--- src/rtl/store_load_ctrl.sv ---
// Store-button front end: synchronizes and debounces btn_st, snapshots the data
// switches and emits one clean st strobe per physical press, counting accepted stores.
module store_load_ctrl #(
  parameter int unsigned DB_CYCLES = 1000000,
  parameter int unsigned CW        = $clog2(DB_CYCLES)
) (
  input  logic       clk,
  input  logic       clr,
  input  logic       btn_st,
  input  logic [3:0] sw,
  output logic [3:0] D,
  output logic       st,
  output logic       busy,
  output logic [7:0] load_cnt
);

  localparam logic [CW-1:0] CNT_LAST = CW'(DB_CYCLES - 1);
  localparam logic [CW-1:0] CNT_ONE  = CW'(1);

  typedef enum logic [2:0] {
    IDLE,
    PRESS_CNT,
    FIRE,
    HELD,
    REL_CNT
  } state_t;

  state_t        state;
  state_t        state_nxt;
  logic [CW-1:0] cnt;
  logic [CW-1:0] cnt_nxt;
  logic          s1;
  logic          s2;
  logic          btn_s;
  logic          load_d;

  assign btn_s = s2;

  // State and debounce counter register
  always_ff @(posedge clk) begin
    if (clr) begin
      state <= IDLE;
      cnt   <= '0;
    end else begin
      state <= state_nxt;
      cnt   <= cnt_nxt;
    end
  end

  // Debounce FSM: the same counter times both the press and the release windows
  always_comb begin
    state_nxt = state;
    cnt_nxt   = cnt;
    load_d    = 1'b0;
    case (state)
      IDLE: begin
        if (btn_s) begin
          state_nxt = PRESS_CNT;
          cnt_nxt   = CNT_ONE;
        end else begin
          cnt_nxt = '0;
        end
      end
      PRESS_CNT: begin
        if (!btn_s) begin
          state_nxt = IDLE;
          cnt_nxt   = '0;
        end else if (cnt == CNT_LAST) begin
          state_nxt = FIRE;
          cnt_nxt   = '0;
          load_d    = 1'b1;
        end else begin
          cnt_nxt = cnt + CNT_ONE;
        end
      end
      FIRE: begin
        state_nxt = HELD;
      end
      HELD: begin
        if (!btn_s) begin
          state_nxt = REL_CNT;
          cnt_nxt   = CNT_ONE;
        end
      end
      REL_CNT: begin
        if (btn_s) begin
          state_nxt = HELD;
          cnt_nxt   = '0;
        end else if (cnt == CNT_LAST) begin
          state_nxt = IDLE;
          cnt_nxt   = '0;
        end else begin
          cnt_nxt = cnt + CNT_ONE;
        end
      end
      default: begin
        state_nxt = IDLE;
        cnt_nxt   = '0;
      end
    endcase
  end

  // Synchronizer, data snapshot and outputs; st/busy track the state register exactly
  always_ff @(posedge clk) begin
    if (clr) begin
      s1       <= 1'b0;
      s2       <= 1'b0;
      D        <= 4'h0;
      st       <= 1'b0;
      busy     <= 1'b0;
      load_cnt <= 8'h00;
    end else begin
      s1   <= btn_st;
      s2   <= s1;
      st   <= (state_nxt == FIRE);
      busy <= (state_nxt != IDLE);
      if (load_d) begin
        D <= sw;
      end
      if (state == FIRE) begin
        load_cnt <= load_cnt + 8'd1;
      end
    end
  end

endmodule

--- config.mk ---
export PLATFORM = ihp-sg13g2
export DESIGN_NAME = store_load_ctrl
export DESIGN_NICKNAME = d
export VERILOG_FILES = /design/src/rtl/store_load_ctrl.sv
export SDC_FILE = /design/constraint.sdc
export NUM_CORES = 1
export LEC_CHECK = 0
export BUFFER_PORTS_ARGS = -buffer_cell sg13g2_buf_2
export CAP_MARGIN = 0
export CORE_ASPECT_RATIO = 0.8
export CORE_UTILIZATION = 50
export CTS_CLUSTER_SIZE = 5
export DETAILED_ROUTE_END_ITERATION = 8
export HOLD_SLACK_MARGIN = 0.15
export PLACE_DENSITY_LB_ADDON = 0.05
export SYNTH_ARGS = -nofsm -noshare
export SYNTH_HDL_FRONTEND = slang
export SYNTH_SLANG_ARGS = --single-unit
--- constraint.sdc ---
create_clock -name clk -period 1.2 [get_ports clk]
set_input_delay 0.18 -clock clk [delete_from_list [all_inputs] [get_ports clk]]
set_output_delay 0.18 -clock clk [all_outputs]
set_load 0.02 [all_outputs]
--- ihp-sg13g2_excerpts/config.mk ---
# Excerpt of ihp-sg13g2/config.mk
# The design's config.mk overrides what is set with ?=.
export DONT_USE_CELLS += \
sg13g2_lgcp_1 \
sg13g2_sighold \
sg13g2_slgcp_1 \
sg13g2_dfrbp_2
export IO_PLACER_V ?= Metal2
export IO_PLACER_H ?= Metal3
export CORE_MARGIN ?= 17.5
export PLACE_DENSITY ?= 0.65
export MIN_ROUTING_LAYER    ?= Metal2
export MAX_ROUTING_LAYER    ?= Metal5
--- ihp-sg13g2_excerpts/tech.lef ---
# Excerpt of ihp-sg13g2/lef/sg13g2_tech.lef
LAYER Metal2
  TYPE ROUTING ;
  DIRECTION VERTICAL ;
  PITCH 0.48 ;
  WIDTH 0.20 ;
END Metal2
LAYER Metal3
  TYPE ROUTING ;
  DIRECTION HORIZONTAL ;
  PITCH 0.42 ;
  WIDTH 0.20 ;
END Metal3
LAYER Metal4
  TYPE ROUTING ;
  DIRECTION VERTICAL ;
  PITCH 0.48 ;
  WIDTH 0.20 ;
END Metal4
LAYER Metal5
  TYPE ROUTING ;
  DIRECTION HORIZONTAL ;
  PITCH 0.42 ;
  WIDTH 0.20 ;
END Metal5
# Excerpt of ihp-sg13g2/lef/sg13g2_stdcell.lef
SITE CoreSite
  CLASS CORE ;
  SIZE 0.48 BY 3.78 ;
END CoreSite
--- ihp-sg13g2_excerpts/setRC.tcl ---
# Excerpt of ihp-sg13g2/setRC.tcl
# Resistance in kohm and capacitance in pF, per um of wire. Final timing uses extracted values instead.
set_layer_rc -layer Metal2 -resistance 2.53519E-03 -capacitance 1.69121E-04
set_layer_rc -layer Metal3 -resistance 1.54329E-03 -capacitance 1.82832E-04
set_layer_rc -layer Metal4 -resistance 6.31424E-04 -capacitance 1.66454E-04
set_layer_rc -layer Metal5 -resistance 6.84051E-04 -capacitance 8.57431E-05
set_wire_rc -signal -resistance 2.07259E-03 -capacitance 1.73072E-04
set_wire_rc -clock -resistance 2.48603E-03 -capacitance 1.44812E-04
--- ihp-sg13g2_excerpts/cells.lib ---
/* Excerpt of the cell library that the flow read, with its values unchanged. Cells: for some kinds
   of gate, the type with the most instances after synthesis of run 1. It also covers part of the
   worst setup path after layout of run 1. Delay tables are given for some arcs of that path, cut to
   the rows and columns near its slews and loads. Where several tables fit an arc's edges, the
   slowest sets its delay; tables that set no delay on this path are left out. Further tables are
   examples, with their first few index points only. Everything else is left out. */
/* ihp-sg13g2/lib/sg13g2_stdcell_typ_1p20V_25C.lib */
library (sg13g2_stdcell_typ_1p20V_25C) {
  delay_model : table_lookup;
  capacitive_load_unit (1,pf);
  leakage_power_unit : "1pW";
  time_unit : "1ns";
  voltage_unit : "1V";
  nom_temperature : 25;
  nom_voltage : 1.2;
  operating_conditions (sg13g2_stdcell_typ_1p20V_25C) {
    process : 1;
    temperature : 25;
    voltage : 1.2;
  }
  power_lut_template (POWER_7x7ds1) {
    variable_1 : input_transition_time;
    variable_2 : total_output_net_capacitance;
  }
  lu_table_template (TIMING_DELAY_7x7ds1) {
    variable_1 : input_net_transition;
    variable_2 : total_output_net_capacitance;
  }
  power_lut_template (passive_POWER_7x1ds1) {
    variable_1 : input_transition_time;
  }
  cell (sg13g2_buf_2) {
    area : 9.072;
    pin (X) {
      direction : "output";
      function : "A";
      max_capacitance : 0.6;
      timing () {
        related_pin : "A";
        timing_sense : positive_unate;
        timing_type : combinational;
        cell_fall (TIMING_DELAY_7x7ds1) {
          index_1 ("0.0966, 0.174");
          index_2 ("0.001, 0.0468, 0.078");
          values ( \
            "0.0973287, 0.160149, 0.195372", \
            "0.121182, 0.185907, 0.221283" \
          );
        }
      }
    }
    pin (A) {
      direction : "input";
      capacitance : 0.00261926;
    }
  }
  cell (sg13g2_dfrbpq_1) {
    area : 48.9888;
    cell_leakage_power : 510.516;
    pin (Q) {
      direction : "output";
      function : "IQ";
      max_capacitance : 0.3;
      timing () {
        related_pin : "CLK";
        timing_sense : non_unate;
        timing_type : rising_edge;
        cell_rise (TIMING_DELAY_7x7ds1) {
          index_1 ("0.0186, 0.0966");
          index_2 ("0.001, 0.0234, 0.039");
          values ( \
            "0.156312, 0.221556, 0.264872", \
            "0.193883, 0.259702, 0.303134" \
          );
        }
      }
    }
    pin (CLK) {
      direction : "input";
      capacitance : 0.00276968;
      internal_power () {
        rise_power (passive_POWER_7x1ds1) {
          index_1 ("0.0186, 0.0966, 0.174");
          values ( \
            "0.0110468, 0.0106605, 0.0106869" \
          );
        }
      }
    }
    pin (D) {
      direction : "input";
      capacitance : 0.00141962;
    }
    pin (RESET_B) {
      direction : "input";
      capacitance : 0.00508666;
    }
    ff (IQ,IQN) {
      clear : "RESET_B'";
      clocked_on : "CLK";
      next_state : "D";
    }
  }
  cell (sg13g2_nand3_1) {
    area : 9.072;
    cell_leakage_power : 87.1848;
    pin (Y) {
      direction : "output";
      function : "!(A*B*C)";
      max_capacitance : 0.3;
    }
    pin (A) {
      direction : "input";
      capacitance : 0.00287977;
    }
    pin (B) {
      direction : "input";
      capacitance : 0.00300949;
    }
    pin (C) {
      direction : "input";
      capacitance : 0.00297917;
    }
  }
  cell (sg13g2_nand4_1) {
    area : 10.8864;
    pin (Y) {
      direction : "output";
      function : "!(A*B*C*D)";
      max_capacitance : 0.3;
      timing () {
        related_pin : "B";
        timing_sense : negative_unate;
        timing_type : combinational;
        cell_fall (TIMING_DELAY_7x7ds1) {
          index_1 ("0.0966, 0.174, 0.3294");
          index_2 ("0.001, 0.0234");
          values ( \
            "0.0971045, 0.281225", \
            "0.115536, 0.311595", \
            "0.142168, 0.366828" \
          );
        }
      }
    }
    pin (A) {
      direction : "input";
      capacitance : 0.00287103;
    }
    pin (B) {
      direction : "input";
      capacitance : 0.00301034;
    }
    pin (C) {
      direction : "input";
      capacitance : 0.00302907;
    }
    pin (D) {
      direction : "input";
      capacitance : 0.00299934;
    }
  }
  cell (sg13g2_nor2_1) {
    area : 7.2576;
    cell_leakage_power : 82.9235;
    pin (Y) {
      direction : "output";
      function : "!(A+B)";
      max_capacitance : 0.3;
      timing () {
        related_pin : "B";
        timing_sense : negative_unate;
        timing_type : combinational;
        cell_rise (TIMING_DELAY_7x7ds1) {
          index_1 ("0.0186, 0.0966, 0.174");
          index_2 ("0.001, 0.0234");
          values ( \
            "0.0354437, 0.167884", \
            "0.0583183, 0.203188", \
            "0.0706742, 0.236449" \
          );
        }
      }
      internal_power () {
        related_pin : "B";
        rise_power (POWER_7x7ds1) {
          index_1 ("0.0186, 0.0966");
          index_2 ("0.001, 0.0234");
          values ( \
            "0.00214703, 0.00254861", \
            "0.00206685, 0.00230515" \
          );
        }
      }
    }
    pin (A) {
      direction : "input";
      capacitance : 0.00304068;
    }
    pin (B) {
      direction : "input";
      capacitance : 0.00291906;
    }
  }
  cell (sg13g2_xor2_1) {
    area : 14.5152;
    cell_leakage_power : 184.817;
    pin (X) {
      direction : "output";
      function : "(A^B)";
      max_capacitance : 0.3;
      timing () {
        related_pin : "B";
        timing_sense : positive_unate;
        timing_type : combinational;
        when : "!A";
        cell_fall (TIMING_DELAY_7x7ds1) {
          index_1 ("0.0966, 0.174");
          index_2 ("0.001, 0.0234");
          values ( \
            "0.112178, 0.174534", \
            "0.133433, 0.197358" \
          );
        }
      }
    }
    pin (A) {
      direction : "input";
      capacitance : 0.00574527;
    }
    pin (B) {
      direction : "input";
      capacitance : 0.00513561;
    }
  }
}
# The excerpt's cells in the synthesized netlist of run 1
[synth_cells_by_type]
columns = ["lib_cell", "count", "total_area_um2"]
rows = [
  ["dfrbpq_1", 39, 1910.6],
  ["nor2_1", 33, 239.5],
  ["nand3_1", 16, 145.2],
  ["xor2_1", 13, 188.7],
  ["nand4_1", 13, 141.5],
  ["buf_2", 1, 9.1],
  ["types not in the excerpt (22)", 119, 1155.7],
  ["all cells", 234, 3790.2],
]

# Slew, load and delay along the final worst setup path of run 1
# Loads are pin plus wire capacitance. Wire resistance can move a delay away from a plain table lookup.
[layout_launch]
kind = "register to register"
launch_clk_at_ns = 0.2315
[layout_arcs]
columns = ["lib_cell", "pins", "edge_in_out", "input_wire_delay_ns", "input_transition_ns", "fanout", "load_pF", "cell_delay_ns"]
rows = [
  ["dfrbpq_1", "CLK to Q", "rise to rise", 0.0000, 0.0437, 5, 0.0266, 0.2426],
  ["nand4_1", "B to Y", "rise to fall", 0.0005, 0.1139, 2, 0.0090, 0.1679],
  ["buf_2", "A to X", "fall to fall", 0.0001, 0.1367, 1, 0.0078, 0.1192],
  ["nor4_2", "D to Y", "fall to rise", 0.0001, 0.0293, 3, 0.0146, 0.1479],
  ["nand4_1", "B to Y", "rise to fall", 0.0002, 0.1817, 1, 0.0088, 0.1856],
  ["xor2_1", "B to X", "fall to fall", 0.0001, 0.1426, 1, 0.0042, 0.1339],
  ["nor2_1", "B to Y", "fall to rise", 0.0000, 0.0654, 1, 0.0033, 0.0636],
]
[layout_capture]
arrival_time_ns = 1.2933
required_time_ns = 1.3114
setup_slack_ns = 0.0181

==> results of run 1 <==
## metrics by stage
step	setup slack (ns)	power (mW)	util [%]	TNS (ns)
2_1_floorplan	0.00484	1.82	-	0
3_3_place_gp	-0.0589	1.84	61.4	-0.129
3_5_place_dp	-0.0800	1.84	61.4	-0.0800
4_1_cts	-0.0106	2.41	64.4	-0.0106
5_1_grt	-0.0619	2.47	67.2	-0.547
6_report	0.0181	2.39	67.2	0
## flip-flops by register name, summed over array words and instances (netlist names)
name,cells
busy,1
s1,1
load_cnt,8
cnt,20
D,4
state,3
st,1
btn_s,1
## logic make-up (layout without fill, tap and decap cells)
group	after synthesis	in the layout	synth area share [%]
compound gates	24	24	6.32
simple gates	124	124	28.9
mux	5	5	2.39
flops	39	39	50.4
buf+inv	19	97	3.35
other cells	1	39	0.191
xor+xnor	22	22	8.43
## final timing paths
path | start | to | cells after the start
hold / removal | sw[0] | D[0] | 3
hold reg to reg | s1 | btn_s | 1
setup reg to reg | cnt[9] | cnt[15] | 6
setup / recovery | cnt[9] | cnt[15] | 6
## cell usage after synthesis, drive strengths merged, types with 8 or more instances
cell type / instances / area [um2]
a21oi: 11 / 99.8
buf: 8 / 67.1
dfrbpq: 39 / 1910
inv: 11 / 59.9
nand2: 15 / 109
nand2b: 8 / 72.6
nand3: 16 / 145
nand4: 13 / 142
nor2: 34 / 250
nor2b: 8 / 72.6
nor3: 10 / 98.0
nor4: 8 / 87.1
xnor2: 9 / 131
xor2: 13 / 189
## report_power, final
group	total (mW)	switching [mW]	internal, mW
Combinational	0.0642	0.0402	0.0240
Sequential	1.77	0.00322	1.76
Clock	0.560	0.283	0.277
Total	2.39	0.327	2.06
## layout make-up
| class | instances | area, um2 |
|---|---|---|
| Clock buffer | 9 | 131 |
| Clock inverter | 1 | 5.44 |
| Fill cell | 391 | 2410 |
| Inverter | 11 | 59.9 |
| Multi-Input combinational cell | 175 | 1840 |
| Sequential cell | 39 | 1920 |
| Tie cell | 39 | 283 |
| Timing Repair Buffer | 76 | 682 |
## worst reg2reg max path, stage delays in order, from the launching register on
cell and delay, ns:
dfrbpq_1 0.24, nand4_1 0.17, buf_2 0.12, nor4_2 0.15, nand4_1 0.19, xor2_1 0.13
nor2_1 0.06
## what timing repair did
item	CTS	global route
setup buffers	3	9
resized for setup	1	34
hold buffers	2	0
pin swaps	2	11
endpoints found under the setup margin	7	23
endpoints found under the hold margin	2	0
## routing by layer
layer	track usage [%]	up-vias	routed length, um
Metal2	15.8	820	3570
Metal3	10.6	41	3010
Metal5	0	-	0
Metal4	0	0	226
Metal1	-	1025	-
==> flow_summary.toml, run 1 <==
[setup_path]
end_kind = "register"
cp-start-kind = "register"
cp_cell_sequence = "nand4_1 -> buf_2 -> nor4_2 -> nand4_1 -> xor2_1 -> nor2_1"
cp_num_buf_inv = 1
rrSetupSlack_ns = 0.02
critPathMaxFanout = 5
cp_top_family = "simple AND/OR/NAND/NOR gates"
critPathKind = "reg2reg"
cp.required_ns = 1.31
cpMaxStageDelayCell = "dfrbpq_1"
arrival_ns = 1.29
crit_top_cell = "nand4_1"
max_stage_delay_ns = 0.24

[placed_design]
placed_cells = 327
port_buffers = 20
place_area_um2 = 4500
hpwl_mm = 4.92
gp_congestion = 0.439

[floorplanning]
core-area_um2 = 7330
placementRows = 20
initial_utilization_pct = 51.7
dieHeight_um = 113
dieArea_um2 = 14900
io_pins = 21
n_tap_cell = 0
die_w_um = 132

[timing]
finalSetupViolations = 0
slew_violations = 0
max_freq_mhz = 846
grt_setup_unrepaired = "true"
post-route-period-util_pct = 98.5
slew_headroom_pct = 89.2
fin_skew_ns = 0.00688
hold_violations = 0
tightest_slew_ns = 0.271
layout_min_cycle_time_ns = 1.18
fanout_violations = 0
hold_slack_ns = 0.217

[cells_and_area]
fin_area_um2 = 4920
nNetsFinal = 358
n_antenna_cell = 0
layout_common_cells = "tiehi, buf_1, dfrbpq_1, buf_2, nor2_1"
drive_above_1_share_pct = 20.0
instances_no_fill = 350
final_common_cell = "tiehi"
syn_to_final_growth_pct = 29.9

[synth]
ys.flop_type = "dfrbpq_1"
ys_seq_elements = 39
synthCells = 234
avgSynthCellArea_um2 = 16.2
yosysWarnings = 1
yosysSeqAreaShare_pct = 50.4
synthesis.area_um2 = 3790
synth_cell_types = 28

[clock_network]
htreeDepth = 3
numCtsBuffers = 9
clockBufferDepth = 2
clk_pin_slew_ns = 0.04
clock_latency_ns = 0.23
cts_tree = "done"
clockRootBuffer = "buf_4"
clock_sinks = 39

[global_routing]
overflow = 0
grt_max_degree = 9
grt_pass1_vias = 1876
antenna_found_initial = 0
grt_pass1_wl_mm = 10.4
grt_use_total_pct = 6.42

[detailed_routing]
drt_iter0_markers = 132
drcViolationCount = 0
vias_per_cell = 5.39
drt_pass1_iterations = 4
drt.antenna.violating_nets = 0
drt-total-wl_mm = 6.81
routedWlPerCell_um = 19.5
route.vias.total = 1886

[pwr]
power_density_nw_per_um2 = 486
p_leak_nw = 167
ir_worst_vdd_mv = 3.93

[status]
outcome = "finished clean"

[hold_path]
min_path_type = "in2reg"

[flow_run]
maxCapViolCount = 0
Note: power is estimated with default switching activity, not from simulation.
==> inputs of run 2 (changes only) <==
==> constraint.sdc (replaced) <==
create_clock -name clk -period 1.2 [get_ports clk]
set_input_delay 0.36 -clock clk [delete_from_list [all_inputs] [get_ports clk]]
set_output_delay 0.36 -clock clk [all_outputs]
set_load 0.02 [all_outputs]
==> run 2 against run 1 <==
- fmax fell by 0.91%
- routed wire length is 3.5% lower
- first-iteration DRC count shrank 47%
- clock skew barely moved
- critical path type unchanged
- largest cell class unchanged
- largest power group unchanged
- highest routed layer unchanged
==> flow_summary.toml, run 2 (synthesis gave the netlist of run 1 again) <==
[timing]
max_freq_mhz = 838
fin_skew_ns = 0.00651
layout_setup_ws_ns = 0.00718
fanout_violations = 0
finalSetupViolations = 0
grt_setup_unrepaired = "true"
slew_headroom_pct = 90.1
hold_slack_ns = 0.273
post-route-period-util_pct = 99.4
slew_violations = 0
hold_violations = 0
layout_min_cycle_time_ns = 1.19
tightest_slew_ns = 0.248

[floorplanning]
die_w_um = 132
initial_utilization_pct = 51.7
dieArea_um2 = 14900
io_pins = 21
dieHeight_um = 113
placementRows = 20
core-area_um2 = 7330
n_tap_cell = 0

[cells_and_area]
syn_to_final_growth_pct = 27.0
largest_reg_flops = 20
layout_common_cells = "buf_1, tiehi, dfrbpq_1, buf_2, nor2_1"
n_antenna_cell = 0
nFillCells = 409
top_register = "cnt"
drive_above_1_share_pct = 16.3
top_regs = "cnt: 20 flops, load_cnt: 8 flops, D: 4 flops"
nNetsFinal = 358
final_common_cell = "buf_1"

[clock_network]
clk_pin_slew_ns = 0.04
clockRootBuffer = "buf_4"
htreeDepth = 3
cts_tree = "done"
cts_hold_buf = 0
numCtsBuffers = 9
clock_latency_ns = 0.23
clock_sinks = 39
clockBufferDepth = 2

[pwr]
power_density_nw_per_um2 = 495
p_leak_nw = 170
ir_worst_vdd_mv = 6.15
fin_total_pwr_mw = 2.39

[global_routing]
antenna_found_initial = 0
grt_pass1_wl_mm = 10.8
grt_pass1_vias = 1959
overflow = 0
grt_use_total_pct = 6.54
grt_max_degree = 9

[placed_design]
hpwl_mm = 4.95
place_worst_setup_slack_ns = 0.00980
gp_congestion = 0.436
port_buffers = 20

[setup_path]
critPathKind = "reg2reg"
end_kind = "register"
arrival_ns = 1.31
critPathMaxFanout = 5
cp-start-kind = "register"
cp.required_ns = 1.32

[detailed_routing]
drt.antenna.violating_nets = 0
routedWlPerCell_um = 18.8
vias_per_cell = 5.31
drt_iter0_markers = 70
drcViolationCount = 0
drt_pass1_iterations = 4
route.vias.total = 1857
drt-total-wl_mm = 6.57

[flow_run]
maxCapViolCount = 0

[hold_path]
min_path_type = "reg2reg"

[status]
outcome = "finished clean"
==> run 2: worst paths after layout <==
kind,startpoint,to,slack (ns),depth (start not counted)
setup / recovery,cnt[5],state[1],0.007,7
hold / removal,s1,btn_s,0.27,1
hold reg to reg,s1,btn_s,0.27,1
setup reg to reg,cnt[5],state[1],0.007,7
==> run 2: per-layer routing <==
| metal | GRT usage, % | wire length (um) | vias to the layer above |
|---|---|---|---|
| Metal1 | - | - | 1030 |
| Metal5 | 0 | 0 | - |
| Metal3 | 11.3 | 2990 | 37 |
| Metal2 | 15.4 | 3420 | 790 |
| Metal4 | 0 | 162 | 0 |
==> run 2: worst max-delay path: stages (launching register included) <==
cell and delay, ns:
dfrbpq_2 0.19, nand4_1 0.13, buf_2 0.13, nor2_2 0.12
nand4_1 0.15, buf_2 0.14, o21ai_1 0.10, a21o_1 0.11
==> run 2: area by class of cell <==
cell class / count / area, um2 / share of cell area (%)
Sequential cell: 39 / 1920 / 39.9
Timing Repair Buffer: 76 / 626 / 13.0
Clock inverter: 1 / 5.44 / 0.113
Clock buffer: 9 / 131 / 2.71
Tie cell: 39 / 283 / 5.88
Inverter: 11 / 59.9 / 1.24
Multi-Input combinational cell: 175 / 1790 / 37.2
==> run 2: repair_timing <==
action                                  CTS  global route
resized for setup                         2            19
setup buffers                             0            10
hold endpoints to repair                  0             0
endpoints found under the setup margin    6            28
pin swaps                                 0            14
==> run 2: stage by stage <==
step | area (um2) | std cells | setup TNS [ns] | util [%]
after global routing | 4820 | 350 | -1.20 | 65.7
after global placement | 4540 | 330 | -0.0128 | 61.9
final | 4820 | 350 | 0 | 65.7
after detailed placement | 4540 | 330 | 0 | 61.9
after CTS | 4690 | 340 | 0 | 63.9
after floorplan | 4070 | 272 | 0 | -
==> run 2: power by group <==
part | switching [mW] | internal (mW)
Clock | 0.282 | 0.277
Combinational | 0.0405 | 0.0214
Sequential | 0.00279 | 1.76
==> inputs of run 3 (changes only) <==
--- a/config.mk
+++ b/config.mk
@@ -11,7 +11,9 @@
 export CORE_UTILIZATION = 50
 export CTS_CLUSTER_SIZE = 5
 export DETAILED_ROUTE_END_ITERATION = 8
+export GPL_TIMING_DRIVEN = 1
 export HOLD_SLACK_MARGIN = 0.15
+export MAX_ROUTING_LAYER = Metal4
 export PLACE_DENSITY_LB_ADDON = 0.05
 export SYNTH_ARGS = -nofsm -noshare
 export SYNTH_HDL_FRONTEND = slang
==> run 3 against run 2 <==
- count of clock-buffer cells in the layout unchanged
- final area rose by 0.38%
- power barely moved
- fmax is 0.34% higher
- setup slack gained 0.0041 ns
- cell count stayed put
- critical endpoint unchanged
- largest cell class unchanged
==> flow_summary.toml, run 3 (synthesis gave the netlist of run 1 again) <==
[placed_design]
gp_congestion = 0.533
placed_cells = 330
port_buffers = 20
hpwl_mm = 4.95

[floorplanning]
n_tap_cell = 0
dieArea_um2 = 14900
core-area_um2 = 7330
dieHeight_um = 113
initial_utilization_pct = 51.7
placementRows = 20
io_pins = 21
die_w_um = 132

[status]
outcome = "finished clean"

[timing]
post-route-period-util_pct = 99.1
fanout_violations = 0
fin_skew_ns = 0.00760
hold_violations = 0
grt_setup_unrepaired = "true"
slew_headroom_pct = 90.0
slew_violations = 0
layout_min_cycle_time_ns = 1.19
tightest_slew_ns = 0.251
hold_slack_ns = 0.275
max_freq_mhz = 841
finalSetupViolations = 0

[global_routing]
top_usage_layer = "Metal2"
grt_use_total_pct = 9.18
overflow = 0
grt_use_metal3_pct = 11.3
use_metal2_pct = 15.5
grt_max_degree = 9
use_metal4_pct = 0
antenna_found_initial = 0
grt_pass1_vias = 1969
grt_pass1_wl_mm = 10.8

[flow_run]
maxCapViolCount = 0

[pwr]
power_density_nw_per_um2 = 494
ir_worst_vdd_mv = 6.16
fin_total_pwr_mw = 2.39
p_leak_nw = 170

[setup_path]
cpMaxStageDelayCell = "dfrbpq_2"
cp-start-kind = "register"
arrival_ns = 1.31
cp.required_ns = 1.32
end_kind = "register"
critPathKind = "reg2reg"
max_stage_delay_ns = 0.19
cp_cell_sequence = "nand4_1 -> buf_2 -> nor2_2 -> nand4_1 -> buf_2 -> o21ai_1 -> a21o_1"
critPathMaxFanout = 5

[clock_network]
clock_sinks = 39
clockBufferDepth = 2
clock_latency_ns = 0.23
clockRootBuffer = "buf_4"
htreeDepth = 3
numCtsBuffers = 9
cts_tree = "done"
clk_pin_slew_ns = 0.04

[detailed_routing]
vias_per_cell = 5.27
drt-total-wl_mm = 6.59
routedWlPerCell_um = 18.8
drt.antenna.violating_nets = 0
route.vias.total = 1846
drt_pass1_iterations = 4
drcViolationCount = 0
drt_iter0_markers = 75

[cells_and_area]
top_register = "cnt"
final_common_cell = "buf_1"
drive_above_1_share_pct = 17.1
fin_util_pct = 65.9
layout_common_cells = "buf_1, tiehi, dfrbpq_1, buf_2, nor2_1"
nNetsFinal = 358
largest_reg_flops = 20
n_antenna_cell = 0
top_regs = "cnt: 20 flops, load_cnt: 8 flops, D: 4 flops"
syn_to_final_growth_pct = 27.5
instances_no_fill = 350

[hold_path]
min_path_type = "reg2reg"
run 3: worst paths after layout:
path / cells after the start / slack [ns] / to / from
setup / recovery: 7 / 0.01 / state[1] / cnt[5]
setup reg to reg: 7 / 0.01 / state[1] / cnt[5]
hold / removal: 1 / 0.27 / btn_s / s1
hold reg to reg: 1 / 0.27 / btn_s / s1
run 3: timing repair:
action,CTS,global route
gates resized for setup,2,23
endpoints found under the setup margin,6,29
setup buffers,0,11
pin swaps,0,14
hold buffers,0,0
run 3: final cells by class:
cell class / instances / area, um2
Multi-Input combinational cell: 175 / 1800
Tie cell: 39 / 283
Clock buffer: 9 / 131
Timing Repair Buffer: 76 / 631
Inverter: 11 / 59.9
Sequential cell: 39 / 1920
Fill cell: 405 / 2500
Clock inverter: 1 / 5.44
run 3: worst max-delay path, delay by kind of cell, from the launching register on:
| family | cells | cell delay [ns] |
|---|---|---|
| simple gates | 3 | 0.41 |
| flops | 1 | 0.19 |
| compound gates | 2 | 0.21 |
| buf+inv | 2 | 0.27 |
run 3: power breakdown:
group          switching, mW  internal, mW  total [mW]
Combinational         0.0410        0.0218      0.0629
Clock                  0.282         0.277       0.559
Sequential           0.00292          1.76        1.77
Total                  0.326          2.06        2.39
run 3: metrics by stage:
step / worst slack, ns / instance area (um2) / TNS [ns]
after floorplan: 0.00484 / 4070 / 0
after global placement: -0.00693 / 4540 / -0.0128
after detailed placement: 0.00980 / 4540 / 0
after CTS: 0.00158 / 4690 / 0
after global routing: -0.0842 / 4830 / -1.11
final: 0.0113 / 4830 / 0
run 3: per-layer routing:
| layer | vias to the layer above | routed length [um] |
|---|---|---|
| Metal5 | - | 0 |
| Metal4 | 0 | 35 |
| Metal3 | 15 | 3020 |
| Metal2 | 800 | 3530 |
| Metal1 | 1031 | - |
